Note: the PDK is modified. The flow below ran on ASAP7 with modified .lib files, in which the cells' delays, pin capacitances and power were randomly rescaled. The results are therefore not those of the original ASAP7. The other PDK files (.lef, .gds, wire RC) are unchanged.

==> config.mk <==
export PLATFORM = asap7
export DESIGN_NAME = memory_access_sequencer
export DESIGN_NICKNAME = d
export VERILOG_FILES = /design/src/rtl/memory_access_sequencer_pkg.sv /design/src/rtl/memory_access_sequencer_lane_aligner.sv /design/src/rtl/memory_access_sequencer.sv
export SDC_FILE = /design/constraint.sdc
export NUM_CORES = 1
export LEC_CHECK = 0
export BC_NLDM_LIB_FILES = /design/modified/asap7sc7p5t_AO_RVT_FF_nldm_211120.lib /design/modified/asap7sc7p5t_INVBUF_RVT_FF_nldm_220122.lib /design/modified/asap7sc7p5t_OA_RVT_FF_nldm_211120.lib /design/modified/asap7sc7p5t_SIMPLE_RVT_FF_nldm_211120.lib /design/modified/asap7sc7p5t_SEQ_RVT_FF_nldm_220123.lib
export BUFFER_PORTS_ARGS = -buffer_cell BUFx2_ASAP7_75t_R
export CORE_MARGIN = 1
export CORE_UTILIZATION = 48
export CORNER = BC
export DETAILED_ROUTE_END_ITERATION = 10
export PLACE_DENSITY = 0.77
export SLEW_MARGIN = 5
export SYNTH_ARGS = -nofsm -noshare
export SYNTH_HDL_FRONTEND = slang
export SYNTH_SLANG_ARGS = --single-unit
==> constraint.sdc <==
# times in ps, capacitances in fF
create_clock -name clock -period 780 [get_ports clock]
set_clock_uncertainty 20 [all_clocks]
set_input_delay 78 -clock clock [delete_from_list [all_inputs] [get_ports clock]]
set_output_delay 78 -clock clock [all_outputs]
set_load 1 [all_outputs]
==> src/rtl/memory_access_sequencer_pkg.sv <==
// Shared encodings for the memory access sequencer: access sizes, operation codes
// (common with the arbiter) and the sequencer state encoding.
package memory_access_sequencer_pkg;

    localparam logic [1:0] SIZE_BYTE = 2'd0;
    localparam logic [1:0] SIZE_HALF = 2'd1;
    localparam logic [1:0] SIZE_WORD = 2'd2;

    localparam logic OP_READ  = 1'b0;
    localparam logic OP_WRITE = 1'b1;

    typedef enum logic [2:0] {
        ST_IDLE,
        ST_FIRST_REQ,
        ST_FIRST_RELEASE,
        ST_SECOND_REQ,
        ST_SECOND_RELEASE,
        ST_DONE
    } state_t;

    // The reserved size encoding behaves as a full word.
    function automatic int access_bytes(input logic [1:0] size, input int word_bytes);
        case (size)
            SIZE_BYTE: return 1;
            SIZE_HALF: return 2;
            default:   return word_bytes;
        endcase
    endfunction

endpackage

==> src/rtl/memory_access_sequencer_lane_aligner.sv <==
// Places an access of 1/2/full-word bytes at a byte offset across two adjacent words:
// the low half of the wide mask/data targets word W, the high half targets W+1.
module memory_access_sequencer_lane_aligner
    import memory_access_sequencer_pkg::*;
#(
    parameter int SIZE = 32,
    localparam int SIZE_BYTES = SIZE / 8,
    localparam int OFFSET_SIZE = $clog2(SIZE_BYTES)
) (
    input  logic [OFFSET_SIZE-1:0]  offset,
    input  logic [1:0]              size,
    input  logic [SIZE-1:0]         data,
    output logic [2*SIZE_BYTES-1:0] wide_mask,
    output logic [2*SIZE-1:0]       wide_data,
    output logic                    split
);

    logic [2*SIZE_BYTES-1:0] base_mask;

    always_comb begin
        base_mask = '0;
        for (int b = 0; b < SIZE_BYTES; b++) begin
            if (b < access_bytes(size, SIZE_BYTES)) begin
                base_mask[b] = 1'b1;
            end
        end
        wide_mask = base_mask << offset;
        wide_data = {{SIZE{1'b0}}, data} << (8 * offset);
        split     = |wide_mask[2*SIZE_BYTES-1:SIZE_BYTES];
    end

endmodule

==> src/rtl/memory_access_sequencer.sv <==
// Turns byte-addressed load/store requests into one or two word transactions on an
// arbiter accessor slot, merging and extending read data on the way back.
module memory_access_sequencer
    import memory_access_sequencer_pkg::*;
#(
    parameter int SIZE = 32,
    parameter bit ALLOW_MISALIGNED = 1'b1,
    localparam int SIZE_BYTES = SIZE / 8,
    localparam int OFFSET_SIZE = $clog2(SIZE_BYTES),
    localparam int WORD_ADDRESS_SIZE = SIZE - OFFSET_SIZE
) (
    input  logic                         clock,
    input  logic                         reset,
    input  logic                         request_enable,
    input  logic                         request_operation,
    input  logic [1:0]                   request_size,
    input  logic                         request_signed,
    input  logic [SIZE-1:0]              request_address,
    input  logic [SIZE-1:0]              request_data_out,
    output logic                         request_ready,
    output logic                         request_error,
    output logic [SIZE-1:0]              request_data_in,
    output logic                         memory_enable,
    output logic                         memory_operation,
    input  logic                         memory_ready,
    output logic [SIZE_BYTES-1:0]        memory_byte_mask,
    output logic [WORD_ADDRESS_SIZE-1:0] memory_word_address,
    input  logic [SIZE-1:0]              memory_data_in,
    output logic [SIZE-1:0]              memory_data_out
);

    state_t                       state_q, state_d;
    logic                         operation_q, operation_d;
    logic [1:0]                   size_q, size_d;
    logic                         signed_q, signed_d;
    logic [SIZE-1:0]              address_q, address_d;
    logic [SIZE-1:0]              data_q, data_d;
    logic [SIZE-1:0]              first_q, first_d;
    logic [SIZE-1:0]              second_q, second_d;
    logic                         request_ready_q, request_ready_d;
    logic                         request_error_q, request_error_d;
    logic [SIZE-1:0]              request_data_in_q, request_data_in_d;
    logic                         memory_enable_q, memory_enable_d;
    logic                         memory_operation_q, memory_operation_d;
    logic [SIZE_BYTES-1:0]        memory_byte_mask_q, memory_byte_mask_d;
    logic [WORD_ADDRESS_SIZE-1:0] memory_word_address_q, memory_word_address_d;
    logic [SIZE-1:0]              memory_data_out_q, memory_data_out_d;

    logic [OFFSET_SIZE-1:0]       align_offset;
    logic [1:0]                   align_size;
    logic [SIZE-1:0]              align_data;
    logic [WORD_ADDRESS_SIZE-1:0] word_base;
    logic [2*SIZE_BYTES-1:0]      wide_mask;
    logic [2*SIZE-1:0]            wide_data;
    logic                         split;

    logic [2*SIZE-1:0]            merged_wide;
    logic [SIZE-1:0]              keep;
    logic                         sign_bit;
    logic [SIZE-1:0]              read_result;
    logic [SIZE-1:0]              final_data;

    // In IDLE the aligner looks at the live request so the accept decision needs no extra cycle.
    assign align_offset = (state_q == ST_IDLE) ? request_address[OFFSET_SIZE-1:0] : address_q[OFFSET_SIZE-1:0];
    assign align_size   = (state_q == ST_IDLE) ? request_size : size_q;
    assign align_data   = (state_q == ST_IDLE) ? request_data_out : data_q;
    assign word_base    = (state_q == ST_IDLE) ? request_address[SIZE-1:OFFSET_SIZE] : address_q[SIZE-1:OFFSET_SIZE];

    memory_access_sequencer_lane_aligner #(.SIZE(SIZE)) u_lane_aligner (
        .offset    (align_offset),
        .size      (align_size),
        .data      (align_data),
        .wide_mask (wide_mask),
        .wide_data (wide_data),
        .split     (split)
    );

    // Read merge is the inverse of the aligner: shift the word pair down, keep the access bytes, extend.
    always_comb begin
        merged_wide = {second_q, first_q} >> (8 * address_q[OFFSET_SIZE-1:0]);
        keep = '0;
        for (int b = 0; b < SIZE_BYTES; b++) begin
            if (b < access_bytes(size_q, SIZE_BYTES)) begin
                keep[8*b +: 8] = 8'hFF;
            end
        end
        case (size_q)
            SIZE_BYTE: sign_bit = merged_wide[7];
            SIZE_HALF: sign_bit = merged_wide[15];
            default:   sign_bit = merged_wide[SIZE-1];
        endcase
        read_result = (merged_wide[SIZE-1:0] & keep) | (~keep & {SIZE{signed_q & sign_bit}});
        final_data  = (operation_q == OP_READ) ? read_result : '0;
    end

    always_comb begin
        // NOTE: every _d starts as its _q so paths that do not assign it hold state instead of inferring a latch.
        state_d               = state_q;
        operation_d           = operation_q;
        size_d                = size_q;
        signed_d              = signed_q;
        address_d             = address_q;
        data_d                = data_q;
        first_d               = first_q;
        second_d              = second_q;
        request_ready_d       = request_ready_q;
        request_error_d       = request_error_q;
        request_data_in_d     = request_data_in_q;
        memory_enable_d       = memory_enable_q;
        memory_operation_d    = memory_operation_q;
        memory_byte_mask_d    = memory_byte_mask_q;
        memory_word_address_d = memory_word_address_q;
        memory_data_out_d     = memory_data_out_q;

        case (state_q)
            ST_IDLE: begin
                if (request_enable) begin
                    operation_d = request_operation;
                    size_d      = request_size;
                    signed_d    = request_signed;
                    address_d   = request_address;
                    data_d      = request_data_out;
                    first_d     = '0;
                    second_d    = '0;
                    if (split && !ALLOW_MISALIGNED) begin
                        state_d           = ST_DONE;
                        request_ready_d   = 1'b1;
                        request_error_d   = 1'b1;
                        request_data_in_d = '0;
                    end else begin
                        state_d               = ST_FIRST_REQ;
                        memory_enable_d       = 1'b1;
                        memory_operation_d    = request_operation;
                        memory_byte_mask_d    = wide_mask[SIZE_BYTES-1:0];
                        memory_word_address_d = word_base;
                        memory_data_out_d     = wide_data[SIZE-1:0];
                    end
                end
            end
            ST_FIRST_REQ: begin
                if (memory_ready) begin
                    first_d         = memory_data_in;
                    memory_enable_d = 1'b0;
                    state_d         = ST_FIRST_RELEASE;
                end
            end
            ST_FIRST_RELEASE: begin
                if (!memory_ready) begin
                    if (split) begin
                        state_d               = ST_SECOND_REQ;
                        memory_enable_d       = 1'b1;
                        memory_byte_mask_d    = wide_mask[2*SIZE_BYTES-1:SIZE_BYTES];
                        memory_word_address_d = word_base + 1'b1;
                        memory_data_out_d     = wide_data[2*SIZE-1:SIZE];
                    end else begin
                        state_d           = ST_DONE;
                        request_ready_d   = 1'b1;
                        request_error_d   = 1'b0;
                        request_data_in_d = final_data;
                    end
                end
            end
            ST_SECOND_REQ: begin
                if (memory_ready) begin
                    second_d        = memory_data_in;
                    memory_enable_d = 1'b0;
                    state_d         = ST_SECOND_RELEASE;
                end
            end
            ST_SECOND_RELEASE: begin
                if (!memory_ready) begin
                    state_d           = ST_DONE;
                    request_ready_d   = 1'b1;
                    request_error_d   = 1'b0;
                    request_data_in_d = final_data;
                end
            end
            ST_DONE: begin
                if (!request_enable) begin
                    state_d         = ST_IDLE;
                    request_ready_d = 1'b0;
                    request_error_d = 1'b0;
                end
            end
            default: state_d = ST_IDLE;
        endcase
    end

    // NOTE: the asynchronous reset drops memory_enable at once; the arbiter then sees a normal release.
    always_ff @(posedge clock or posedge reset) begin
        if (reset) begin
            state_q               <= ST_IDLE;
            operation_q           <= 1'b0;
            size_q                <= 2'd0;
            signed_q              <= 1'b0;
            address_q             <= '0;
            data_q                <= '0;
            first_q               <= '0;
            second_q              <= '0;
            request_ready_q       <= 1'b0;
            request_error_q       <= 1'b0;
            request_data_in_q     <= '0;
            memory_enable_q       <= 1'b0;
            memory_operation_q    <= 1'b0;
            memory_byte_mask_q    <= '0;
            memory_word_address_q <= '0;
            memory_data_out_q     <= '0;
        end else begin
            state_q               <= state_d;
            operation_q           <= operation_d;
            size_q                <= size_d;
            signed_q              <= signed_d;
            address_q             <= address_d;
            data_q                <= data_d;
            first_q               <= first_d;
            second_q              <= second_d;
            request_ready_q       <= request_ready_d;
            request_error_q       <= request_error_d;
            request_data_in_q     <= request_data_in_d;
            memory_enable_q       <= memory_enable_d;
            memory_operation_q    <= memory_operation_d;
            memory_byte_mask_q    <= memory_byte_mask_d;
            memory_word_address_q <= memory_word_address_d;
            memory_data_out_q     <= memory_data_out_d;
        end
    end

    assign request_ready       = request_ready_q;
    assign request_error       = request_error_q;
    assign request_data_in     = request_data_in_q;
    assign memory_enable       = memory_enable_q;
    assign memory_operation    = memory_operation_q;
    assign memory_byte_mask    = memory_byte_mask_q;
    assign memory_word_address = memory_word_address_q;
    assign memory_data_out     = memory_data_out_q;

endmodule

==> asap7_excerpts/config.mk <==
# Some lines of asap7/config.mk
# A value set with ?= is a default, which the design's own settings replace.
export DONT_USE_CELLS          = *x1p*_ASAP7* *xp*_ASAP7*
export DONT_USE_CELLS          += SDF* ICG*
export PLACE_DENSITY ?= 0.60
export MIN_ROUTING_LAYER       ?= M2
export MIN_CLK_ROUTING_LAYER   ?= M4
export MAX_ROUTING_LAYER       ?= M7
==> asap7_excerpts/tech.lef <==
# Some lines of asap7/lef/asap7_tech_1x_201209.lef
LAYER M2
  TYPE ROUTING ;
  DIRECTION HORIZONTAL ;
  WIDTH 0.018 ;
  PITCH 0.045 0.036 ;
END M2
LAYER M3
  TYPE ROUTING ;
  DIRECTION VERTICAL ;
  PITCH 0.036 ;
  WIDTH 0.018 ;
END M3
LAYER M4
  TYPE ROUTING ;
  DIRECTION HORIZONTAL ;
  PITCH 0.048 ;
  WIDTH 0.024 ;
END M4
LAYER M5
  TYPE ROUTING ;
  DIRECTION VERTICAL ;
  PITCH 0.048 ;
  WIDTH 0.024 ;
END M5
LAYER M6
  TYPE ROUTING ;
  DIRECTION HORIZONTAL ;
  PITCH 0.064 ;
  WIDTH 0.032 ;
END M6
LAYER M7
  TYPE ROUTING ;
  DIRECTION VERTICAL ;
  PITCH 0.064 ;
  WIDTH 0.032 ;
  TYPE ROUTING ;
  DIRECTION VERTICAL ;
END M7
# Some lines of asap7/lef/asap7sc7p5t_28_R_1x_220121a.lef
SITE asap7sc7p5t
  CLASS CORE ;
  SIZE 0.054 BY 0.270 ;
END asap7sc7p5t
==> asap7_excerpts/setRC.tcl <==
# Some lines of asap7/setRC.tcl
# kohm/um and fF/um, for estimates until the routed wires are extracted.
set_layer_rc -layer M2 -resistance 4.62311E-02 -capacitance 1.84542E-01
set_layer_rc -layer M3 -resistance 3.63251E-02 -capacitance 1.53955E-01
set_layer_rc -layer M4 -resistance 2.03083E-02 -capacitance 1.89434E-01
set_layer_rc -layer M5 -resistance 1.93005E-02 -capacitance 1.71593E-01
set_layer_rc -layer M6 -resistance 1.18619E-02 -capacitance 1.76146E-01
set_layer_rc -layer M7 -resistance 1.25311E-02 -capacitance 1.47030E-01
set_wire_rc -signal -resistance 3.23151E-02 -capacitance 1.73323E-01
set_wire_rc -clock -resistance 5.13971E-02 -capacitance 1.44549E-01
==> asap7_excerpts/modified/cells.lib <==
/* modified .lib (not the original values) */
/* Excerpt of the modified library that the flow read. It holds, for a selection of cell families,
   the type with the most total area after synthesis of the first run. Some cells of the worst setup
   path after layout of the first run are included. Some of that path's arcs have their delay table,
   with only the index points near the path's slews and loads. Further tables are examples, with
   their first few index points only. All files have the units and conditions of the first.
   Everything else is left out. */
/* /design/modified/asap7sc7p5t_AO_RVT_FF_nldm_211120.lib (modified) */
library (asap7sc7p5t_AO_RVT_FF_nldm_211120) {
  delay_model : table_lookup;
  capacitive_load_unit (1,ff);
  leakage_power_unit : "1pW";
  time_unit : "1ps";
  voltage_unit : "1V";
  input_threshold_pct_fall : 50;
  input_threshold_pct_rise : 50;
  nom_voltage : 0.77;
  output_threshold_pct_fall : 50;
  output_threshold_pct_rise : 50;
  slew_lower_threshold_pct_fall : 10;
  slew_lower_threshold_pct_rise : 10;
  slew_upper_threshold_pct_fall : 90;
  slew_upper_threshold_pct_rise : 90;
  lu_table_template (delay_template_7x7_x1) {
    variable_1 : input_net_transition;
    variable_2 : total_output_net_capacitance;
  }
  cell (AO21x1_ASAP7_75t_R) {
    area : 0.08748;
    leakage_power () {
      value : 140.246;
    }
    pin (Y) {
      direction : output;
      function : "(A1 * A2) + (B)";
      timing () {
        related_pin : "A2";
        timing_sense : positive_unate;
        timing_type : combinational;
        cell_fall (delay_template_7x7_x1) {
          index_1 ("80, 160, 320");
          index_2 ("0.72, 1.44");
          values ( \
            "35.5192, 38.682", \
            "45.7969, 49.2765", \
            "61.3365, 65.2442" \
          );
        }
      }
    }
    pin (A1) {
      direction : input;
      capacitance : 0.558007;
      rise_capacitance : 0.558007;
      fall_capacitance : 0.550437;
    }
    pin (A2) {
      direction : input;
      capacitance : 0.570756;
      rise_capacitance : 0.570756;
      fall_capacitance : 0.570601;
    }
    pin (B) {
      direction : input;
      capacitance : 0.571017;
      rise_capacitance : 0.564136;
      fall_capacitance : 0.571017;
    }
  }
}
/* /design/modified/asap7sc7p5t_INVBUF_RVT_FF_nldm_220122.lib (modified) */
library (asap7sc7p5t_INVBUF_RVT_FF_nldm_211120) {
  lu_table_template (delay_template_7x7_x1) {
    variable_1 : input_net_transition;
    variable_2 : total_output_net_capacitance;
  }
  cell (BUFx2_ASAP7_75t_R) {
    area : 0.0729;
    leakage_power () {
      value : 162.65;
    }
    pin (Y) {
      direction : output;
      function : "A";
      timing () {
        related_pin : "A";
        timing_sense : positive_unate;
        timing_type : combinational;
        cell_rise (delay_template_7x7_x1) {
          index_1 ("5, 10, 20");
          index_2 ("1.44, 2.88");
          values ( \
            "20.0195, 23.6274", \
            "22.425, 26.0238", \
            "26.688, 30.2643" \
          );
        }
      }
    }
    pin (A) {
      direction : input;
      capacitance : 0.478945;
      rise_capacitance : 0.478945;
      fall_capacitance : 0.478666;
    }
  }
  cell (INVx1_ASAP7_75t_R) {
    area : 0.04374;
    leakage_power () {
      value : 53.1644;
    }
    pin (Y) {
      direction : output;
      function : "!A";
      timing () {
        related_pin : "A";
        timing_sense : negative_unate;
        timing_type : combinational;
        cell_fall (delay_template_7x7_x1) {
          index_1 ("160, 320");
          index_2 ("5.76, 11.52, 23.04");
          values ( \
            "79.3096, 120.128, 181.046", \
            "102.041, 156.657, 237.218" \
          );
        }
      }
    }
    pin (A) {
      direction : input;
      capacitance : 0.690553;
      rise_capacitance : 0.690515;
      fall_capacitance : 0.690553;
    }
  }
}
/* /design/modified/asap7sc7p5t_OA_RVT_FF_nldm_211120.lib (modified) */
library (asap7sc7p5t_OA_RVT_FF_nldm_211120) {
  lu_table_template (delay_template_7x7_x1) {
    variable_1 : input_net_transition;
    variable_2 : total_output_net_capacitance;
  }
  power_lut_template (power_template_7x7_x1) {
    variable_1 : input_transition_time;
    variable_2 : total_output_net_capacitance;
  }
  cell (OA21x2_ASAP7_75t_R) {
    area : 0.10206;
    leakage_power () {
      value : 147.991;
    }
    pin (Y) {
      direction : output;
      function : "(A1 * B) + (A2 * B)";
      timing () {
        related_pin : "A1";
        timing_sense : positive_unate;
        timing_type : combinational;
        cell_rise (delay_template_7x7_x1) {
          index_1 ("5, 10, 20");
          index_2 ("1.44, 2.88, 5.76");
          values ( \
            "25.0904, 29.1499, 36.1037", \
            "27.4348, 31.4954, 38.4437", \
            "31.9297, 35.9485, 42.8826" \
          );
        }
      }
      internal_power () {
        related_pin : "B";
        when : "(!A1 * A2)";
        rise_power (power_template_7x7_x1) {
          index_1 ("5, 10");
          index_2 ("1.44, 2.88");
          values ( \
            "0.181302, 0.189692", \
            "0.176375, 0.184209" \
          );
        }
      }
    }
    pin (A1) {
      direction : input;
      capacitance : 0.686376;
      rise_capacitance : 0.677233;
      fall_capacitance : 0.686376;
    }
    pin (A2) {
      direction : input;
      capacitance : 0.719824;
      rise_capacitance : 0.719824;
      fall_capacitance : 0.719747;
    }
    pin (B) {
      direction : input;
      capacitance : 0.706316;
      rise_capacitance : 0.706316;
      fall_capacitance : 0.69847;
    }
  }
}
/* /design/modified/asap7sc7p5t_SIMPLE_RVT_FF_nldm_211120.lib (modified) */
library (asap7sc7p5t_SIMPLE_RVT_FF_nldm_250407) {
  lu_table_template (delay_template_7x7) {
    variable_1 : input_net_transition;
    variable_2 : total_output_net_capacitance;
  }
  power_lut_template (power_template_7x7) {
    variable_1 : input_transition_time;
    variable_2 : total_output_net_capacitance;
  }
  cell (AND3x1_ASAP7_75t_R) {
    area : 0.08748;
    cell_leakage_power : 81.8925;
    leakage_power () {
      value : 81.8925;
    }
    pin (Y) {
      direction : output;
      function : "(A * B * C)";
    }
    pin (A) {
      direction : input;
      capacitance : 0.646789;
      rise_capacitance : 0.645898;
      fall_capacitance : 0.646789;
    }
    pin (B) {
      direction : input;
      capacitance : 0.606323;
      rise_capacitance : 0.606323;
      fall_capacitance : 0.595263;
    }
    pin (C) {
      direction : input;
      capacitance : 0.638963;
      rise_capacitance : 0.638963;
      fall_capacitance : 0.627143;
    }
  }
  cell (AND3x2_ASAP7_75t_R) {
    area : 0.10206;
    pin (Y) {
      direction : output;
      function : "(A * B * C)";
      timing () {
        related_pin : "C";
        timing_sense : positive_unate;
        timing_type : combinational;
        cell_rise (delay_template_7x7) {
          index_1 ("160, 320");
          index_2 ("11.52, 23.04, 46.08");
          values ( \
            "75.5846, 99.615, 146.24", \
            "86.2877, 110.862, 157.556" \
          );
        }
      }
    }
    pin (A) {
      direction : input;
      capacitance : 0.647585;
      rise_capacitance : 0.646732;
      fall_capacitance : 0.647585;
    }
    pin (B) {
      direction : input;
      capacitance : 0.606212;
      rise_capacitance : 0.606212;
      fall_capacitance : 0.595337;
    }
    pin (C) {
      direction : input;
      capacitance : 0.639063;
      rise_capacitance : 0.639063;
      fall_capacitance : 0.627339;
    }
  }
  cell (MAJx2_ASAP7_75t_R) {
    area : 0.13122;
    cell_leakage_power : 256.823;
    leakage_power () {
      value : 256.823;
    }
    pin (Y) {
      direction : output;
      function : "(A * B) + (A * C) + (B * C)";
      timing () {
        related_pin : "A";
        timing_sense : positive_unate;
        timing_type : combinational;
        cell_rise (delay_template_7x7) {
          index_1 ("5, 10, 20");
          index_2 ("1.44, 2.88");
          values ( \
            "27.798, 32.0988", \
            "30.214, 34.5081", \
            "34.9931, 39.2744" \
          );
        }
      }
    }
    pin (A) {
      direction : input;
      capacitance : 0.660089;
      rise_capacitance : 0.660089;
      fall_capacitance : 0.659783;
    }
    pin (B) {
      direction : input;
      capacitance : 1.2507;
      rise_capacitance : 1.23965;
      fall_capacitance : 1.2507;
    }
    pin (C) {
      direction : input;
      capacitance : 1.07706;
      rise_capacitance : 1.07451;
      fall_capacitance : 1.07706;
    }
  }
  cell (NAND2x1_ASAP7_75t_R) {
    area : 0.08748;
    cell_leakage_power : 88.3576;
    leakage_power () {
      value : 88.3576;
    }
    pin (Y) {
      direction : output;
      function : "(!A) + (!B)";
      timing () {
        related_pin : "A";
        timing_sense : negative_unate;
        timing_type : combinational;
        cell_rise (delay_template_7x7) {
          index_1 ("20, 40");
          index_2 ("11.52, 23.04");
          values ( \
            "49.2033, 85.0117", \
            "57.5085, 93.3237" \
          );
        }
      }
      internal_power () {
        related_pin : "B";
        rise_power (power_template_7x7) {
          index_1 ("5, 10, 20");
          index_2 ("0.72, 1.44, 2.88");
          values ( \
            "0.279711, 0.305815, 0.329699", \
            "0.255113, 0.277761, 0.304103", \
            "0.246417, 0.259966, 0.278142" \
          );
        }
      }
    }
    pin (A) {
      direction : input;
      capacitance : 0.981872;
      rise_capacitance : 0.981872;
      fall_capacitance : 0.951232;
    }
    pin (B) {
      direction : input;
      capacitance : 0.9833;
      rise_capacitance : 0.981835;
      fall_capacitance : 0.9833;
    }
  }
  cell (NOR2x1_ASAP7_75t_R) {
    area : 0.08748;
    cell_leakage_power : 93.122;
    leakage_power () {
      value : 93.122;
    }
    pin (Y) {
      direction : output;
      function : "(!A * !B)";
      timing () {
        related_pin : "A";
        timing_sense : negative_unate;
        timing_type : combinational;
        cell_rise (delay_template_7x7) {
          index_1 ("5, 10");
          index_2 ("0.72, 1.44");
          values ( \
            "6.24663, 7.9858", \
            "7.36866, 9.16334" \
          );
        }
      }
    }
    pin (A) {
      direction : input;
      capacitance : 0.893341;
      rise_capacitance : 0.863255;
      fall_capacitance : 0.893341;
    }
    pin (B) {
      direction : input;
      capacitance : 0.905436;
      rise_capacitance : 0.905436;
      fall_capacitance : 0.903829;
    }
  }
  cell (OR2x2_ASAP7_75t_R) {
    area : 0.08748;
    cell_leakage_power : 152.723;
    leakage_power () {
      value : 152.723;
    }
    pin (Y) {
      direction : output;
      function : "(A) + (B)";
    }
    pin (A) {
      direction : input;
      capacitance : 0.574119;
      rise_capacitance : 0.561511;
      fall_capacitance : 0.574119;
    }
    pin (B) {
      direction : input;
      capacitance : 0.572042;
      rise_capacitance : 0.572042;
      fall_capacitance : 0.571471;
    }
  }
  cell (OR4x1_ASAP7_75t_R) {
    area : 0.10206;
    pin (Y) {
      direction : output;
      function : "(A) + (B) + (C) + (D)";
      timing () {
        related_pin : "D";
        timing_sense : positive_unate;
        timing_type : combinational;
        cell_fall (delay_template_7x7) {
          index_1 ("40, 80");
          index_2 ("1.44, 2.88");
          values ( \
            "37.4029, 42.7925", \
            "41.3403, 46.8645" \
          );
        }
      }
    }
    pin (A) {
      direction : input;
      capacitance : 0.65693;
      rise_capacitance : 0.65693;
      fall_capacitance : 0.65538;
    }
    pin (B) {
      direction : input;
      capacitance : 0.613645;
      rise_capacitance : 0.602144;
      fall_capacitance : 0.613645;
    }
    pin (C) {
      direction : input;
      capacitance : 0.612334;
      rise_capacitance : 0.599666;
      fall_capacitance : 0.612334;
    }
    pin (D) {
      direction : input;
      capacitance : 0.630443;
      rise_capacitance : 0.61667;
      fall_capacitance : 0.630443;
    }
  }
  cell (TIEHIx1_ASAP7_75t_R) {
    area : 0.04374;
    cell_leakage_power : 0.994573;
    leakage_power () {
      value : 0.994573;
    }
    pin (H) {
      direction : output;
      function : "1";
    }
  }
  cell (XNOR2x2_ASAP7_75t_R) {
    area : 0.16038;
    cell_leakage_power : 274.77;
    leakage_power () {
      value : 274.77;
    }
    pin (Y) {
      direction : output;
      function : "(A * B) + (!A * !B)";
      timing () {
        related_pin : "A";
        timing_sense : non_unate;
        timing_type : combinational;
        cell_rise (delay_template_7x7) {
          index_1 ("5, 10, 20");
          index_2 ("1.44, 2.88");
          values ( \
            "25.7118, 28.5233", \
            "27.1445, 29.9627", \
            "29.652, 32.4667" \
          );
        }
      }
    }
    pin (A) {
      direction : input;
      capacitance : 0.876614;
      rise_capacitance : 0.871422;
      fall_capacitance : 0.876614;
    }
    pin (B) {
      direction : input;
      capacitance : 0.821615;
      rise_capacitance : 0.821615;
      fall_capacitance : 0.743756;
    }
  }
}
/* /design/modified/asap7sc7p5t_SEQ_RVT_FF_nldm_220123.lib (modified) */
library (asap7sc7p5t_SEQ_RVT_FF_nldm_220123) {
  lu_table_template (delay_template_7x7) {
    variable_1 : input_net_transition;
    variable_2 : total_output_net_capacitance;
  }
  power_lut_template (passive_power_template_7x1) {
    variable_1 : input_transition_time;
  }
  cell (DFFASRHQNx1_ASAP7_75t_R) {
    area : 0.37908;
    leakage_power () {
      value : 242.152;
    }
    pin (QN) {
      direction : output;
      function : "IQN";
      timing () {
        related_pin : "CLK";
        timing_sense : non_unate;
        timing_type : rising_edge;
        cell_rise (delay_template_7x7) {
          index_1 ("10, 20");
          index_2 ("23.04, 46.08");
          values ( \
            "117.294, 185.294", \
            "120.324, 188.338" \
          );
        }
      }
    }
    pin (CLK) {
      direction : input;
      capacitance : 0.417616;
      rise_capacitance : 0.417616;
      fall_capacitance : 0.417455;
      internal_power () {
        when : "(!D * !RESETN * !SETN * !QN)";
        rise_power (passive_power_template_7x1) {
          index_1 ("5, 10, 20");
          values ( \
            "0.291015, 0.286804, 0.282726" \
          );
        }
      }
    }
    pin (D) {
      direction : input;
      capacitance : 0.517446;
      rise_capacitance : 0.517446;
      fall_capacitance : 0.515024;
    }
    pin (RESETN) {
      direction : input;
      capacitance : 0.666414;
      rise_capacitance : 0.666414;
      fall_capacitance : 0.664251;
    }
    pin (SETN) {
      direction : input;
      capacitance : 0.966502;
      rise_capacitance : 0.964551;
      fall_capacitance : 0.966502;
    }
    ff (IQN,IQNN) {
      clear : "!SETN";
      clocked_on : "CLK";
      next_state : "!D";
      preset : "!RESETN";
    }
  }
}
(results with the modified .lib)
Word level (Yosys, flattened, before mapping)
Index checks and enable logic that the tools add are counted.

word-level totals
  register bits = 236
  bits of input ports = 104
  output and inout bits = 102
  logic and storage cells = 125

operators by class
  $add $sub $neg = 1
  magnitude comparators = 8
  eq/ne operators = 16
  shifts and indexed selects = 3
  muxes and demuxes = 58
  bitwise logic cells = 5
  reductions and logical operators = 19

operator list
  operator               number
  $mux 32                10
  $pmux 32 s2            4
  $mux 30                4
  $and 32x32->32         2
  $lt 3x32->1 const A    2
  $shl 32x5->64          1
  $shr 64x5->32          1
  $pmux 30 s2            1
  $lt 1x32->1 const A    1
  $lt 2x32->1 const A    1
  $mux 8                 4
  $not 32->32            1
  $or 32x32->32          1
  $add 30x1->30 const B  1
  $mux 3                 7
  $pmux 3 s6             1
  $ne 2x2->1 const B     8
  $mux 1                 15
  $mux 4                 3
  $pmux 3 s2             2
  $reduce_and 5->1       2
  $pmux 1 s3             3
  $pmux 4 s2             1
  $reduce_and 4->1       2
  20 further kinds       32

Depth between registers and ports, before layout
Gate-level depths: netlist of the first run.

  depth after elaboration = 11
  gate-level depth with buffers = 10
  gate-level depth less buffers = 6

Hierarchy
From an unflattened synthesis of the first run, not the netlist that was laid out.

unflattened totals
  cells, all modules = 1,635
  area total of the unflattened synthesis = 213.189 um^2

by module, submodules not included
  module                                instances  cells an instance  area an instance (um^2)  seq. area each (um^2)
  memory_access_sequencer               1          1,458              195.970                  86.051
  memory_access_sequencer_lane_aligner  1          177                17.219                   0.000

Worst setup path after synthesis of the first run
OpenSTA, ideal clock, no wires.

  path type = input port to flip-flop
  start = input port request_address[0]
  end = register memory_data_out_q[17], in the netlist memory_data_out[17]
  setup time = 17.6 ps
  arrival = 318.9 ps
  required time = 742.4 ps
  setup slack = 423.5 ps
  stages = 7
  buffers on the path = 2
  cells stage by stage = BUFx2 -> BUFx2 -> OA211x2 -> AO21x1 -> OA21x2 -> OA211x2 -> AOI21x1

on the way
  longest elaborated chain between the ends = 5
  elaborated cells between the ends (all ways) = 10
  those cells by class = 1 x eq/ne; 2 x shift; 5 x mux; 2 x reduce/logical

RTL lines
  item                                             line                                                                                    source
  from (decl)                                      memory_access_sequencer.sv:18                                                           input logic [SIZE-1:0] request_address,
  $mux 2 (*)                                       memory_access_sequencer.sv:64                                                           assign align_offset = (state_q == ST_IDLE) ? request_address[OFFSET_SIZE-1:0] : address_q[OFFSET_SIZE-1:0];
  $shl 32x5->64 or $shl 4x2->8 (tied branches)     memory_access_sequencer_lane_aligner.sv:28, memory_access_sequencer_lane_aligner.sv:27
  $mux 32 or $reduce_or 4->1 (tied branches)       memory_access_sequencer.sv:149, memory_access_sequencer_lane_aligner.sv:29
  $mux 32 or $ne 2x2->1 (tied branches)            --
  $pmux 32 s2 or $reduce_and 4->1 (tied branches)  --
  to (signal assigned)                             memory_access_sequencer.sv:224                                                          memory_data_out_q <= memory_data_out_d;
  to (decl)                                        memory_access_sequencer.sv:47                                                           logic [SIZE-1:0] memory_data_out_q, memory_data_out_d;

Every way passes the cells marked *; elsewhere a longest branch is shown, timed or not. The select of a mux whose other input is x is not followed.
A chain may end at the register's enable or synchronous reset.

Worst setup path after layout of the first run
  start = register state_q[1]
  end = register request_data_in_q[3], in the netlist request_data_in[3]

on the way
  longest elaborated chain between the ends = 10
  elaborated cells between the ends (all ways) = 24
  those cells by class = 4 x order compare; 6 x eq/ne; 1 x shift; 8 x mux; 5 x reduce/logical

RTL lines
  item                                           line                                                          source
  from (decl)                                    memory_access_sequencer.sv:32                                 state_t state_q, state_d;
  from (signal assigned)                         memory_access_sequencer.sv:209                                state_q <= state_d;
  $logic_not 3->1                                memory_access_sequencer.sv:64, memory_access_sequencer.sv:65
  $mux 2                                         memory_access_sequencer.sv:65                                 assign align_size = (state_q == ST_IDLE) ? request_size : size_q;
  $eq 2x1->1 or $logic_not 2->1 (tied branches)  memory_access_sequencer_pkg.sv:23                             case (size)
  $pmux 3 s2                                     memory_access_sequencer_pkg.sv:23
  $lt 1x3->1 or $lt 2x3->1 (tied branches)       memory_access_sequencer_lane_aligner.sv:23                    if (b < access_bytes(size, SIZE_BYTES)) begin
  $mux 1                                         memory_access_sequencer_lane_aligner.sv:23
  $shl 4x2->8                                    memory_access_sequencer_lane_aligner.sv:27                    wide_mask = base_mask << offset;
  $reduce_or 4->1                                memory_access_sequencer_lane_aligner.sv:29                    split = |wide_mask[2*SIZE_BYTES-1:SIZE_BYTES];
  $ne 2x2->1 (no source line)                    --
  $reduce_and 4->1 (no source line)              --
  to (signal assigned)                           memory_access_sequencer.sv:219                                request_data_in_q <= request_data_in_d;
  to (decl)                                      memory_access_sequencer.sv:42                                 logic [SIZE-1:0] request_data_in_q, request_data_in_d;

Parallel ways exist; a longest one is shown, timed or not.

Use of the excerpt's cells after synthesis of the first run
instances and area
  cell type                      number  total area (um^2)
  DFFASRHQNx1                    227     86.051
  OA21x2                         166     16.942
  NAND2x1                        183     16.009
  AO21x1                         144     12.597
  INVx1                          189     8.267
  BUFx2                          83      6.051
  NOR2x1                         53      4.636
  AND3x1                         48      4.199
  XNOR2x2                        13      2.085
  OR2x2                          12      1.050
  OR4x1                          5       0.510
  MAJx2                          1       0.131
  TIEHIx1                        1       0.044
  types not in the excerpt (31)  397     47.837
  total                          1,522   206.409

Slew, load and delay along the final worst setup path of the first run
Extracted parasitics: loads include the wires, and delays are computed at the effective capacitance, not at the whole load.

start of the path
  path type = flip-flop to flip-flop
  launch clock arrival = 118.1 ps

arcs
  cell type    arc        edges         wire delay to the input (ps)  input transition (ps)  fanout  load (fF)  cell delay (ps)  arrival at the output (ps)
  DFFASRHQNx1  CLK to QN  rise to rise  0.0                           17.4                   31      26.45      126.1            244.2
  AND3x2       C to Y     rise to rise  5.7                           194.1                  24      20.95      96.6             346.5
  AOI211x1     B to Y     rise to fall  0.9                           109.7                  3       2.18       37.0             384.3
  OR4x1        D to Y     fall to fall  0.1                           45.9                   2       1.80       39.3             423.7
  NAND2x1      A to Y     fall to rise  0.2                           20.6                   33      20.30      72.4             496.3
  INVx1        A to Y     rise to fall  7.8                           160.7                  32      22.66      177.5            681.6
  AO21x1       A2 to Y    fall to fall  3.1                           251.0                  1       0.82       55.1             739.8

end of the path
  arrival = 739.9 ps
  required time = 871.8 ps
  setup slack = 131.9 ps

(results with the modified .lib)
==> results of run 1 <==
==> through the flow <==
| step | setup slack [ps] | cells | instance area, sq um | util (%) |
|---|---|---|---|---|
| finish | 132 | 2294 | 253 | 59.5 |
| global route | 115 | 2294 | 253 | 59.5 |
| CTS | 145 | 2285 | 252 | 59.4 |
| detailed placement | 149 | 1994 | 227 | 53.5 |
| global placement | 162 | 1994 | 227 | 53.5 |
| floorplan | 64.5 | 1748 | 216 | - |
==> worst max-delay path by stage <==
stage / from / slack [ps] / end
4_1_cts: state_q[1]$_DFFE_PP0P_ / 145 / request_data_in[3]$_DFFE_PP0P_
2_1_floorplan: reset / 64 / address_q[0]$_DFFE_PP0P_
3_3_place_gp: state_q[1]$_DFFE_PP0P_ / 162 / request_data_in[4]$_DFFE_PP0P_
5_1_grt: state_q[1]$_DFFE_PP0P_ / 115 / request_data_in[5]$_DFFE_PP0P_
6_report: state_q[1]$_DFFE_PP0P_ / 132 / request_data_in[3]$_DFFE_PP0P_
3_5_place_dp: state_q[1]$_DFFE_PP0P_ / 149 / request_data_in[9]$_DFFE_PP0P_
==> state kept, by name, indices dropped and copies added (netlist names), 2 cells and up <==
name / flops
state_q: 3
memory_data_out: 32
memory_word_address: 30
first_q: 32
request_data_in: 32
data_q: 32
size_q: 2
address_q: 32
second_q: 24
memory_byte_mask: 4
==> routing by layer <==
metal	vias to the layer above	track usage, %	share of wire, %
M7	-	0	0
M6	0	0	0
M5	2	2.88	3.8
M4	186	2.43	14
M3	1482	23.4	47
M2	9296	30.3	35
M1	6239	-	-
==> power breakdown <==
group          switching [W]  internal, W
clock network       0.000143     0.000266
logic               0.000942     0.000984
registers           0.000167     0.000617
==> Yosys cell counts, drive strengths merged (4+ instances only) <==
master	number
AND5	15
AOI211	4
AO21	145
BUF	124
OR5	8
XOR2	8
INV	191
AND2	23
AO22	32
OA21	166
OAI21	29
DFFASRHQN	227
OR2	12
OAI22	16
AO221	35
NOR2	53
OR4	5
NAND2	184
AND3	50
AOI21	16
XNOR2	15
AND4	20
OR3	8
OA211	125
==> worst register-to-register path: cells and delay by family, from the launching register on <==
family / cells / stage delay (ps)
and+or+nand+nor: 3 / 214
buffers and inverters: 1 / 185
DFF: 1 / 126
AOI/OAI and AO/OA: 2 / 96
==> kinds of logic after synthesis <==
logic type | after synthesis | synth area share (%)
AO/OA/AOI/OAI | 573 | 30.3
AND/OR/NAND/NOR | 381 | 17.1
buffers and inverters | 315 | 9.02
flip-flops | 227 | 41.7
XOR/XNOR | 23 | 1.81
other | 2 | 0.0424
adder cells (fa/ha/maj) | 1 | 0.0636
==> cell usage in the layout (no fill, tap or decap), drive strengths merged, types with 20 or more instances in the layout <==
| cell type | netlist | final |
|---|---|---|
| DFFASRHQN | 227 | 227 |
| INV | 191 | 195 |
| TIEHI | 1 | 227 |
| AND2 | 23 | 23 |
| AND4 | 20 | 20 |
| NOR2 | 53 | 53 |
| OA211 | 125 | 125 |
| AO22 | 32 | 32 |
| AND3 | 50 | 50 |
| BUF | 124 | 514 |
| NAND2 | 184 | 184 |
| OA21 | 166 | 166 |
| AO21 | 145 | 145 |
| OAI21 | 29 | 29 |
| AO221 | 35 | 35 |
==> what timing repair did <==
action                                 in CTS  in global routing
setup endpoints to repair                   0                  0
hold buffers                              238                  9
endpoints found under the hold margin     163                  9
==> final cells by class <==
class                           instances  area share [%]
Clock buffer                           49            2.94
Inverter                              191            3.33
Tie cell                              228            3.95
Multi-Input combinational cell        978            40.3
Clock inverter                          4           0.110
Timing Repair Buffer                  465            13.6
Tap cell                              152            1.75
Sequential cell                       227            34.1
==> results.json, run 1 <==
{
  "status": "finished, final reports clean",
  "rsz0062_at_grt": "no",
  "r2r_setup_slack_ps": 132,
  "yosys_warnings": 1,
  "ir_drop_mv": 4.12,
  "vias_per_cell": 7.50,
  "vias": 17200,
  "cts_tree": "built",
  "required_ps": 872,
  "cp.arrival_ps": 740,
  "io_buffers": 204,
  "rows": 76,
  "slew_violations": 0,
  "syn2layout_area_growth_pct": 22.4,
  "multi_input_area_sq_um": 102,
  "setup_viol": 0,
  "die_area_sq_um": 517,
  "worstSetupPathType": "flop to flop",
  "grt_max_degree": 105,
  "grt_pass1_vias": 15200,
  "drive_above_1_share_pct": 41.1,
  "worstPathCellList": "AND3x2 > AOI211x1 > OR4x1 > NAND2x1 > INVx1 > AO21x1",
  "drt_iter0_markers": 497,
  "tns_ps": 0,
  "cts-buffers-inserted": 29,
  "start_kind": "flop",
  "clock_latency_ps": 120,
  "r2r-end": "request_data_in[3]$_DFFE_PP0P_",
  "place.gp.congestion": 0.599,
  "crit_family": "simple AND/OR/NAND/NOR gates",
  "ios": 206,
  "drt-total-wl_mm": 5.22,
  "initial_core_util_pct": 48.6,
  "finalPower_w": 0.00312,
  "hold-path-endpoint": "address_q[29]$_DFFE_PP0P_",
  "drc": 0,
  "power.density_nw_per_um2": 12400,
  "nets": 2224,
  "ys_seq_elements": 227,
  "ys_async_sr_fraction_pct": 100,
  "crit_slowest_cell": "INVx1",
  "power.leakage_nw": 191,
  "core_area_sq_um": 424,
  "worstReg2RegStart": "state_q[1]$_DFFE_PP0P_",
  "cp_num_buf_inv": 1,
  "ant_nets": 0,
  "synth_area_leaders": "DFFASRHQNx1 (42%), OA21x2 (8.2%), NAND2x1 (7.8%)",
  "cts_root_buf": "BUFx4",
  "dr_wl_m3_mm": 2.48,
  "synthesis.instances": 1522,
  "diodes": 0,
  "maxSlewHeadroom_pct": 15.3,
  "cap_violations": 0,
  "fin_crit_sh_pct": 83.1,
  "grt_util_all_layers_pct": 12.0,
  "holdPathStages": 4,
  "place_hpwl_mm": 3.65,
  "slowest_delay_ps": 177,
  "yosys.cell_types.count": 44,
  "cp.depth": 6,
  "finalCriticalPeriod_ps": 648,
  "fin_hold_ws_ps": 7.64,
  "grt-ovfl-total": 0,
  "reg2reg_depth": 6,
  "regArea_sq_um": 86.1,
  "wire_per_inst_um": 2.28,
  "grt_pass1_wl_mm": 8.05,
  "fmaxAchievable_ghz": 1.54,
  "seq_area_frac_synth_pct": 41.7,
  "worstHoldStart": "request_address[29]",
  "h-tree-depth": 1,
  "avgSynthCellArea_sq_um": 0.136,
  "worstHoldPathType": "input pin to flop",
  "clkTransAtPathRegs_ps": 17,
  "die_h_um": 22.7,
  "ctsResizeCount": 0,
  "critPathCaptureType": "flop",
  "ys.flop_type": "DFFASRHQNx1",
  "die_x_um": 22.7,
  "m2_length_mm": 1.82,
  "cp_max_fo": 33,
  "hold_violations": 0,
  "clock_path_buffers": 3,
  "worst_pin_slew_ps": 271,
  "synth_top_area_share_pct": 41.7,
  "clock_sinks": 227,
  "first_pass_iters": 4,
  "cts_setup_buffers": 0,
  "fill_cells": 2144,
  "route.m4.wl_um": 729,
  "syn-cell-area_sq_um": 206,
  "synth_top_area_cell": "DFFASRHQNx1"
}
Power figures use the tool's default switching activity.
==> inputs of run 2 (changes only) <==
==> constraint.sdc (replaced) <==
# times in ps, capacitances in fF
create_clock -name clock -period 605 [get_ports clock]
set_clock_uncertainty 20 [all_clocks]
set_input_delay 60.5 -clock clock [delete_from_list [all_inputs] [get_ports clock]]
set_output_delay 60.5 -clock clock [all_outputs]
set_load 1 [all_outputs]
(results with the modified .lib)
==> run 2 against run 1 <==
Effect of this change:
- global-route usage rose by 0.47 points
- combinational power rose by 35%
- flip-flop and latch count did not move
- final area rose by 3.0%
- fmax rose by 23%
- worst setup slack got worse by 56 ps
- register-to-register slack got worse by 56 ps
- sequential share of layout area fell by 1.0 points
- via count rose by 2.8%
- critical endpoint is now memory_data_out[15]$_DFFE_PP0P_
- largest power group unchanged
==> results.json, run 2 (synthesis results as in run 1) <==
{
  "status": "finished, final reports clean",
  "ir_drop_mv": 5.46,
  "drt_iter0_markers": 507,
  "p_sw_w": 0.00166,
  "maxSlewHeadroom_pct": 19.6,
  "worstSetupPathType": "flop to flop",
  "dp.cells": 2003,
  "start_kind": "flop",
  "critPathCaptureType": "flop",
  "grt_max_degree": 87,
  "crit_slowest_cell": "DFFASRHQNx1",
  "finalCriticalPeriod_ps": 529,
  "core_area_sq_um": 424,
  "nets": 2323,
  "cp.arrival_ps": 614,
  "cts-buffers-inserted": 29,
  "cts_root_buf": "BUFx4",
  "ios": 206,
  "comb_power_share_pct": 62.7,
  "grt_use_m4_pct": 2.74,
  "tns_ps": 0,
  "diodes": 0,
  "h-tree-depth": 1,
  "cts_setup_buffers": 0,
  "setup_viol": 0,
  "worstReg2RegStart": "state_q[2]$_DFFE_PP0P_",
  "reg2reg_depth": 6,
  "syn2layout_area_growth_pct": 26.1,
  "die_h_um": 22.7,
  "wire_per_inst_um": 2.27,
  "initial_core_util_pct": 48.6,
  "die_area_sq_um": 517,
  "final_cell_mix": "BUFx2 (545), DFFASRHQNx1 (227), TIEHIx1 (227), INVx1 (188), NAND2x1 (183)",
  "r2r_setup_slack_ps": 76,
  "clock_sinks": 227,
  "holdPathStages": 6,
  "vias_per_cell": 7.39,
  "cp_max_fo": 26,
  "ant_nets": 0,
  "grt_util_all_layers_pct": 12.5,
  "grt-busiest-layer": "M2",
  "grt_pass1_wl_mm": 8.33,
  "grt-ovfl-total": 0,
  "pwr-share-seq_pct": 24.5,
  "m2_usage_pct": 30.1,
  "clkTransAtPathRegs_ps": 18,
  "worst_pin_slew_ps": 257,
  "place.gp.congestion": 0.596,
  "fmaxAchievable_ghz": 1.89,
  "worstHoldPathType": "input pin to flop",
  "ctsResizeCount": 0,
  "drc": 0,
  "switching_share_pct": 40.1,
  "hold_violations": 0,
  "io_buffers": 204,
  "grt_pass1_vias": 15700,
  "clkPwrFrac_pct": 12.8,
  "first_pass_iters": 4,
  "rows": 76,
  "cts_tree": "built",
  "power.leakage_nw": 202,
  "r2r-end": "memory_data_out[15]$_DFFE_PP0P_",
  "worstPathCellList": "NAND3x2 > NAND2x1 > NAND2x1 > OAI21x1 > AO221x1 > OA21x2",
  "drt-total-wl_mm": 5.44,
  "fin_cells": 2393,
  "p_int_w": 0.00248,
  "rsz0062_at_grt": "no",
  "final_common_cell": "BUFx2",
  "required_ps": 691,
  "worstHoldStart": "request_address[24]",
  "grtUsagem3_pct": 25.4,
  "die_x_um": 22.7,
  "fin_crit_sh_pct": 87.4,
  "clock_latency_ps": 121,
  "place_hpwl_mm": 3.69,
  "crit_top_cell": "NAND2x1",
  "hold-path-endpoint": "memory_word_address[22]$_DFFE_PP0P_",
  "slew_violations": 0,
  "fill_cells": 2229,
  "cap_violations": 0,
  "slowest_delay_ps": 103,
  "power.density_nw_per_um2": 15900,
  "drive_above_1_share_pct": 43.7,
  "vias": 17700,
  "ctsHoldBuffers": 333,
  "clock_path_buffers": 3
}
-- run 2: area by class of cell --
| type | instances | area [sq um] | area share, % |
|---|---|---|---|
| clock buffer | 44 | 7.22 | 2.77 |
| clock inverter | 9 | 0.569 | 0.219 |
| inverter | 191 | 8.46 | 3.25 |
| multi-input combinational | 978 | 102 | 39.1 |
| sequential | 227 | 86.1 | 33.1 |
| tap | 152 | 4.43 | 1.70 |
| tie | 228 | 9.97 | 3.83 |
| timing repair buffer | 564 | 41.9 | 16.1 |
-- run 2: worst max path at each step --
stage,cells past startpoint,slack [ps],start,to
floorplan,1,220,reset,address_q[0]$_DFFE_PP0P_
finish,6,76,state_q[2]$_DFFE_PP0P_,memory_data_out[15]$_DFFE_PP0P_
global placement,6,105,state_q[2]$_DFFE_PP0P_,memory_data_out[15]$_DFFE_PP0P_
detailed placement,6,98,state_q[2]$_DFFE_PP0P_,memory_data_out[15]$_DFFE_PP0P_
global route,6,61,state_q[2]$_DFFE_PP0P_,memory_data_out[15]$_DFFE_PP0P_
CTS,6,94,state_q[2]$_DFFE_PP0P_,memory_data_out[15]$_DFFE_PP0P_
-- run 2: layer usage --
| layer | wire (um) | vias to the layer above |
|---|---|---|
| M7 | 0 | - |
| M6 | 0 | 0 |
| M5 | 206 | 2 |
| M4 | 790 | 207 |
| M3 | 2640 | 1545 |
| M2 | 1800 | 9496 |
| M1 | - | 6438 |
-- run 2: metrics by stage --
step | util (%) | hold WS (ps) | total power, W | setup slack, ps | instance area, sq um
finish | 61.3 | 6.48 | 0.00414 | 76.2 | 260
global route | 61.3 | 0.340 | 0.00428 | 61.3 | 260
CTS | 61.2 | 0.0475 | 0.00411 | 93.5 | 260
detailed placement | 53.7 | 26.2 | 0.00339 | 97.7 | 228
global placement | 53.7 | 26.0 | 0.00336 | 105 | 228
floorplan | - | 24.4 | 0.00308 | 220 | 216
-- run 2: power by group through the flow --
stage,logic [W],clock network [W],registers [W]
floorplan,0.00212,0,0.000965
global placement,0.00235,0,0.00102
detailed placement,0.00236,0,0.00102
CTS,0.00256,0.000535,0.00101
global route,0.00269,0.000556,0.00103
finish,0.00260,0.000532,0.00101
-- run 2: worst max-delay path, delay by kind of cell, from the launching register on --
family / cells / cell delay (ps)
and+or+nand+nor: 3 / 247
AOI/OAI and AO/OA: 3 / 128
DFF: 1 / 103
